<file path="config.mk">
export PLATFORM = ihp-sg13g2
export DESIGN_NAME = dsp_mac_pipe
export DESIGN_NICKNAME = d
export VERILOG_FILES = /design/src/rtl/dsp_mac_pipe.sv
export SDC_FILE = /design/constraint.sdc
export NUM_CORES = 2
export LEC_CHECK = 0
export CORE_UTILIZATION = 50
export DETAILED_ROUTE_END_ITERATION = 16
export DONT_BUFFER_PORTS = 1
export GPL_ROUTABILITY_DRIVEN = 0
export MAX_ROUTING_LAYER = Metal4
export PLACE_DENSITY = 0.74
export SLEW_MARGIN = 20
export SYNTH_ARGS = -nofsm -noshare
export SYNTH_HDL_FRONTEND = slang
export SYNTH_SLANG_ARGS = --single-unit
</file>
<file path="constraint.sdc">
create_clock -name clk -period 4 [get_ports clk]
set_input_delay 0.2 -clock clk [delete_from_list [all_inputs] [get_ports clk]]
set_output_delay 0.2 -clock clk [all_outputs]
set_load 0.05 [all_outputs]
</file>
<file path="src/rtl/dsp_mac_pipe.sv">
// rtl/dsp_mac_pipe.sv - 3-stage multiply-accumulate pipeline with flow control, chain framing and overflow handling
// S1 registers operands, S2 registers the extended product, S3 is the accumulator that drives out_p.
module dsp_mac_pipe #(
  parameter int A_W      = 25,
  parameter int B_W      = 18,
  parameter int P_W      = 48,
  parameter int SIGNED   = 1,
  parameter int SATURATE = 0
) (
  input  logic           clk,
  input  logic           rst_n,
  input  logic           in_valid,
  output logic           in_ready,
  input  logic [A_W-1:0] in_a,
  input  logic [B_W-1:0] in_b,
  input  logic [P_W-1:0] in_c,
  input  logic [1:0]     in_mode,
  input  logic           in_first,
  input  logic           in_last,
  output logic           out_valid,
  input  logic           out_ready,
  output logic [P_W-1:0] out_p,
  output logic           out_ovf
);

  localparam int M_W = A_W + B_W;

  typedef enum logic [1:0] {
    MODE_MULT = 2'b00,
    MODE_MAC  = 2'b01,
    MODE_MSUB = 2'b10,
    MODE_ADDC = 2'b11
  } mode_t;

  generate
    if (P_W < M_W) begin : g_width_check
      $error("dsp_mac_pipe: P_W must be >= A_W + B_W");
    end
  endgenerate

  logic adv;

  // The whole pipeline, bubbles included, moves in lockstep with the output register.
  assign adv      = !out_valid || out_ready;
  assign in_ready = adv;

  // ---------------- stage 1: operand capture ----------------
  logic           s1_valid;
  logic [A_W-1:0] s1_a;
  logic [B_W-1:0] s1_b;
  logic [P_W-1:0] s1_c;
  mode_t          s1_mode;
  logic           s1_first;
  logic           s1_last;

  always_ff @(posedge clk or negedge rst_n) begin
    if (!rst_n) begin
      s1_valid <= 1'b0;
      s1_a     <= '0;
      s1_b     <= '0;
      s1_c     <= '0;
      s1_mode  <= MODE_MULT;
      s1_first <= 1'b0;
      s1_last  <= 1'b0;
    end else if (adv) begin
      s1_valid <= in_valid;
      if (in_valid) begin
        s1_a     <= in_a;
        s1_b     <= in_b;
        s1_c     <= in_c;
        s1_mode  <= mode_t'(in_mode);
        s1_first <= in_first;
        s1_last  <= in_last;
      end
    end
  end

  // ---------------- stage 2: product ----------------
  logic           a_ext_bit;
  logic           b_ext_bit;
  logic [M_W-1:0] mul_a;
  logic [M_W-1:0] mul_b;
  logic [M_W-1:0] prod_raw;
  logic [P_W-1:0] prod_ext;

  // Operands are pre-extended to the full product width so the low M_W bits are exact either signedness.
  assign a_ext_bit = (SIGNED != 0) ? s1_a[A_W-1] : 1'b0;
  assign b_ext_bit = (SIGNED != 0) ? s1_b[B_W-1] : 1'b0;
  assign mul_a     = {{B_W{a_ext_bit}}, s1_a};
  assign mul_b     = {{A_W{b_ext_bit}}, s1_b};
  assign prod_raw  = mul_a * mul_b;

  generate
    if (P_W > M_W) begin : g_prod_ext
      logic prod_ext_bit;
      assign prod_ext_bit = (SIGNED != 0) ? prod_raw[M_W-1] : 1'b0;
      assign prod_ext     = {{(P_W-M_W){prod_ext_bit}}, prod_raw};
    end else begin : g_prod_same
      assign prod_ext = prod_raw;
    end
  endgenerate

  logic           s2_valid;
  logic [P_W-1:0] s2_prod;
  logic [P_W-1:0] s2_c;
  mode_t          s2_mode;
  logic           s2_first;
  logic           s2_last;

  always_ff @(posedge clk or negedge rst_n) begin
    if (!rst_n) begin
      s2_valid <= 1'b0;
      s2_prod  <= '0;
      s2_c     <= '0;
      s2_mode  <= MODE_MULT;
      s2_first <= 1'b0;
      s2_last  <= 1'b0;
    end else if (adv) begin
      s2_valid <= s1_valid;
      if (s1_valid) begin
        s2_prod  <= prod_ext;
        s2_c     <= s1_c;
        s2_mode  <= s1_mode;
        s2_first <= s1_first;
        s2_last  <= s1_last;
      end
    end
  end

  // ---------------- stage 3: accumulate ----------------
  logic [P_W-1:0] acc;
  logic [P_W-1:0] acc_op;
  logic [P_W-1:0] op_x;
  logic           op_sub;
  logic [P_W:0]   sum_ext;
  logic [P_W-1:0] sum_raw;
  logic           ovf_signed;
  logic           ovf_unsigned;
  logic           beat_ovf;
  logic [P_W-1:0] sat_val;
  logic [P_W-1:0] acc_next;
  logic           chain_start;
  logic           emit;
  logic           ovf_next;

  assign acc_op = s2_first ? '0 : acc;

  always_comb begin
    op_x   = '0;
    op_sub = 1'b0;
    case (s2_mode)
      MODE_MULT: op_x = '0;
      MODE_MAC:  op_x = acc_op;
      MODE_MSUB: begin
        op_x   = acc_op;
        op_sub = 1'b1;
      end
      MODE_ADDC: op_x = s2_c;
      default:   op_x = '0;
    endcase
  end

  // One extra bit captures carry (add) or borrow (sub) for the unsigned overflow case.
  assign sum_ext = op_sub ? ({1'b0, op_x} - {1'b0, s2_prod})
                          : ({1'b0, op_x} + {1'b0, s2_prod});
  assign sum_raw = sum_ext[P_W-1:0];

  assign ovf_signed = op_sub
    ? ((op_x[P_W-1] != s2_prod[P_W-1]) && (sum_raw[P_W-1] != op_x[P_W-1]))
    : ((op_x[P_W-1] == s2_prod[P_W-1]) && (sum_raw[P_W-1] != op_x[P_W-1]));
  assign ovf_unsigned = sum_ext[P_W];
  assign beat_ovf     = (SIGNED != 0) ? ovf_signed : ovf_unsigned;

  // Signed overflow always pushes away from the sign of op_x, so that sign picks the rail.
  always_comb begin
    sat_val = '0;
    if (SIGNED != 0) begin
      if (op_x[P_W-1]) sat_val = {1'b1, {(P_W-1){1'b0}}};
      else             sat_val = {1'b0, {(P_W-1){1'b1}}};
    end else begin
      sat_val = op_sub ? '0 : '1;
    end
  end

  assign acc_next    = ((SATURATE != 0) && beat_ovf) ? sat_val : sum_raw;
  assign chain_start = s2_first || (s2_mode == MODE_MULT) || (s2_mode == MODE_ADDC);
  assign emit        = (s2_mode == MODE_MULT) || (s2_mode == MODE_ADDC) || s2_last;
  assign ovf_next    = beat_ovf || (!chain_start && out_ovf);

  always_ff @(posedge clk or negedge rst_n) begin
    if (!rst_n) begin
      acc       <= '0;
      out_ovf   <= 1'b0;
      out_valid <= 1'b0;
    end else if (adv) begin
      if (s2_valid) begin
        acc       <= acc_next;
        out_ovf   <= ovf_next;
        out_valid <= emit;
      end else begin
        out_valid <= 1'b0;
      end
    end
  end

  assign out_p = acc;

endmodule

</file>
==> reports/qor_table.md <==
| Result | Value | Unit |
| --- | --- | --- |
| Hold Vio Cnt, Final | 0 | - |
| Clock Root Buffer | sg13g2_buf_16 | - |
| Slew headroom | 61.4 | % |
| Total track usage | 17.2 | % |
| Number of pins with negative max-slew slack in the final report | 0 | - |
| Max-fanout violation count | 1 | - |
| Required arrival time at the worst endpoint | 4.15 | ns |
| Register bit total from synthesis | 242 | - |
| Wire length per cell after detailed routing | 21.8 | um |
| Aggregate global routing overflow | 0 | - |
| Setup slack after layout | -0.911 | ns |
| Final-layout worst hold slack | 0.0292 | ns |
| Filler cell count in the final layout | 6651 | - |
| Width of the chip | 390 | um |
| Die Ht | 390 | um |
| Number of diodes | 0 | - |
| Net count after synthesis | 5275 | - |
| Syn-to-layout area delta | 24.2 | % |
| Number of H-tree levels | 3 | - |
| Number of routed nets with antenna violations | 0 | - |
| Final critical-path required period | 4.91 | ns |
| Total number of clock tree sinks | 242 | - |
| Arrival time of data at the critical path endpoint | 5.06 | ns |
| Slew @ Worst Pin | 0.968 | ns |
| Violations in the final reports | fanout limit, setup timing | - |
| Fraction of final layout cells with drive strength greater than 1 | 6.80 | % |
| Worst-path clk slew | 0.03 | ns |
| Slowest cell on the critical path | sg13g2_a22oi_1 | - |
| Element type at the critical path end | flip-flop | - |
| WS Path Type | flip-flop to flip-flop | - |
| DR iter-0 viols | 2553 | - |
| Port bufs | 0 | - |
| Clock tree from TritonCTS | built | - |
| Post-route Metal2 wirelength | 72.6 | mm |
| Register area share after synthesis | 18.8 | % |
| Number of nets in the layout | 6916 | - |
| Vias in the first global route | 38432 | - |
| Maximum number of pins on one net before global-route repair | 243 | - |
| Clock skew | 0.0115 | ns |
| Classification of the worst-slack hold path | input port to asynchronous set/reset pin | - |
| Post-detail-place hpwl | 117 | mm |
| Area of the core region | 125000 | um2 |
| Reg2Reg Depth | 37 | - |
| Vias per inst | 5.77 | - |
| Netlist area before placement | 63000 | um2 |
| Placement Setup Slack | -0.780 | ns |
| Top cell by count, worst path | sg13g2_o21ai_1 | - |
| Initial antenna violation count | 2 | - |
| Maximum clock insertion buffer count | 3 | - |
| Number of clock buffers inserted by TritonCTS | 40 | - |
| Synth Area per Inst | 12.2 | um2 |
| RSZ-0062 raised after global routing | true | - |
| Total length of routed wires | 149 | mm |
| Die outline area | 152000 | um2 |
| Fmax achieved | 204 | MHz |
| Stage delay of the slowest cell on the critical path | 0.22 | ns |
| Tapcells | 0 | - |
| Metal4 WL post-DR | 10.9 | mm |
| Inst Count DP | 6392 | - |
| Initial Util | 50.6 | % |
| Source-to-sink clock delay at the later pin of the worst-skew pair | 0.28 | ns |
| Period Utilization, post-route | 123 | % |
| DRC violation count after routing | 0 | - |
| Result of the run | finished, violations left | - |
| Drt first pass iters | 5 | - |
| Vias | 39332 | - |
| Synth unique cells | 38 | - |
| Post-Layout Cell Count | 6819 | - |
| Number of maximum-capacitance violations | 0 | - |
| Critical path fanouts, max | 5 | - |
| Worst Setup Start Kind | flip-flop | - |
| Wire length of the first global-routing pass | 237 | mm |
| Top Ports | 150 | - |
| Synth warnings | 1 | - |
| Rows | 93 | - |
| Total setup violations reported at the end of the flow | 29 | - |
| Post-synthesis cell count | 5176 | - |
| Metal3 layer wire length in the routed design | 65.2 | mm |
## cells in the mapped netlist
cell type | count | share of area [%]
sg13g2_buf_8 | 55 | 2.1
sg13g2_nor2b_2 | 2 | 0.040
sg13g2_nor3_1 | 65 | 0.94
sg13g2_xnor2_1 | 777 | 18
sg13g2_a21oi_1 | 278 | 4.0
sg13g2_nand2b_1 | 133 | 1.9
sg13g2_or4_1 | 7 | 0.16
sg13g2_buf_4 | 36 | 0.83
sg13g2_mux2_1 | 182 | 5.2
sg13g2_dfrbpq_1 | 242 | 19
sg13g2_a21o_2 | 1 | 0.023
sg13g2_or3_1 | 27 | 0.54
sg13g2_and3_1 | 16 | 0.32
sg13g2_nand2_1 | 868 | 10
sg13g2_or2_1 | 134 | 1.9
sg13g2_nand4_1 | 78 | 1.3
sg13g2_a22oi_1 | 152 | 2.6
sg13g2_nor4_2 | 3 | 0.10
sg13g2_inv_1 | 138 | 1.2
sg13g2_nor3_2 | 1 | 0.026
sg13g2_and2_1 | 133 | 1.9
sg13g2_xor2_1 | 218 | 5.0
sg13g2_nor4_1 | 19 | 0.33
sg13g2_and4_1 | 11 | 0.25
sg13g2_nor2b_1 | 97 | 1.4
sg13g2_nand3_1 | 73 | 1.1
sg13g2_nand3b_1 | 7 | 0.14
sg13g2_buf_16 | 4 | 0.29
sg13g2_o21ai_1 | 557 | 8.0
sg13g2_inv_2 | 1 | 0.012
sg13g2_nand2_2 | 8 | 0.14
sg13g2_buf_1 | 286 | 3.3
sg13g2_a21o_1 | 90 | 1.8
sg13g2_a21oi_2 | 6 | 0.14
sg13g2_nor2_2 | 4 | 0.069
sg13g2_buf_2 | 79 | 1.1
sg13g2_nor2_1 | 346 | 4.0
sg13g2_a221oi_1 | 42 | 0.97
## state kept, by name (all words and copies together) (netlist names), 2 cells and up
name,flops
s1_mode,2
s2_mode,2
out_p,48
s2_prod,43
s1_a,25
s1_c,48
s2_c,48
s1_b,18
## per-stage QoR
stage	TNS, ns	area [um2]	utilization, %
finish	-14.83	78200	62.8
global route	-27.70	78200	62.8
CTS	-10.14	77900	62.6
detailed placement	-8.41	71900	57.7
global placement	-5.74	71800	57.7
floorplan	-0.709	63300	-
## cell usage in the layout, fill, tap and decap left out, drive strengths merged, types with 16 or more instances in the layout
master and n:
nand2 876, inv 141, mux2 182, dlygate4sd3 92
nand3 73, nand2b 133, a22oi 152, buf 2009
o21ai 557, or2 134, and2 133, nand4 78
nor3 66, nor2b 99, nor2 350, xor2 218
or3 27, nor4 22, a21oi 284, xnor2 777
a221oi 42, dfrbpq 242, a21o 91, and3 16
## cell type report
type	instances	area (um2)	share of cell area, %
clock buffers	42	1880	2.41
clock inverters	2	12.7	0.0162
inverters	139	762	0.974
multi-input cells	4335	46100	58.9
flip-flops and latches	242	11900	15.2
repair buffers	2059	17600	22.5
## cell families after synthesis
logic type             share of synthesized area [%]
XOR/XNOR                                        22.9
flip-flops                                      18.8
multiplexers                                    5.24
buffers and inverters                           8.81
AND/OR/NAND/NOR                                 26.6
AO/OA/AOI/OAI                                   17.6
## path summary, 6_finish.rpt
path                                    startpoint                 endpoint  slack, ns
setup / recovery               s1_b[4]$_DFFE_PN0P_  s2_prod[42]$_DFFE_PN0P_      -0.91
hold reg to reg            s2_prod[37]$_DFFE_PN0P_  s2_prod[37]$_DFFE_PN0P_       0.31
setup reg to reg               s1_b[4]$_DFFE_PN0P_  s2_prod[42]$_DFFE_PN0P_      -0.91
min in group clk                           in_b[2]      s1_b[2]$_DFFE_PN0P_       0.09
hold / removal                               rst_n     s1_b[16]$_DFFE_PN0P_       0.03
max in group asynchronous                    rst_n      s1_c[6]$_DFFE_PN0P_       3.03
## critical path, delay by kind of cell (launching register included)
kind            cells  cell delay [ns]
xor+xnor            4             0.71
simple gates        7             0.93
compound gates     20             2.33
buf+inv             6             0.62
flops               1             0.18
## metal layers
metal,vias up,part of all wire (%),global-route usage (%)
Metal1,20543,-,-
Metal2,17261,49,30.0
Metal3,1528,44,20.0
Metal4,0,7.3,0.928
Metal5,-,0,-
## what timing repair did
item / 4_1_cts / 5_1_grt
endpoints found under the setup margin: 22 / 43
resized for setup: 78 / 85
cloned: 0 / 0
pin swaps: 117 / 143
endpoints found under the hold margin: 89 / 6
setup buffers: 321 / 118
hold buffers: 89 / 3
Power is not shown: default switching activity piles up to over one toggle a cycle in this logic, so the estimate is an artifact.
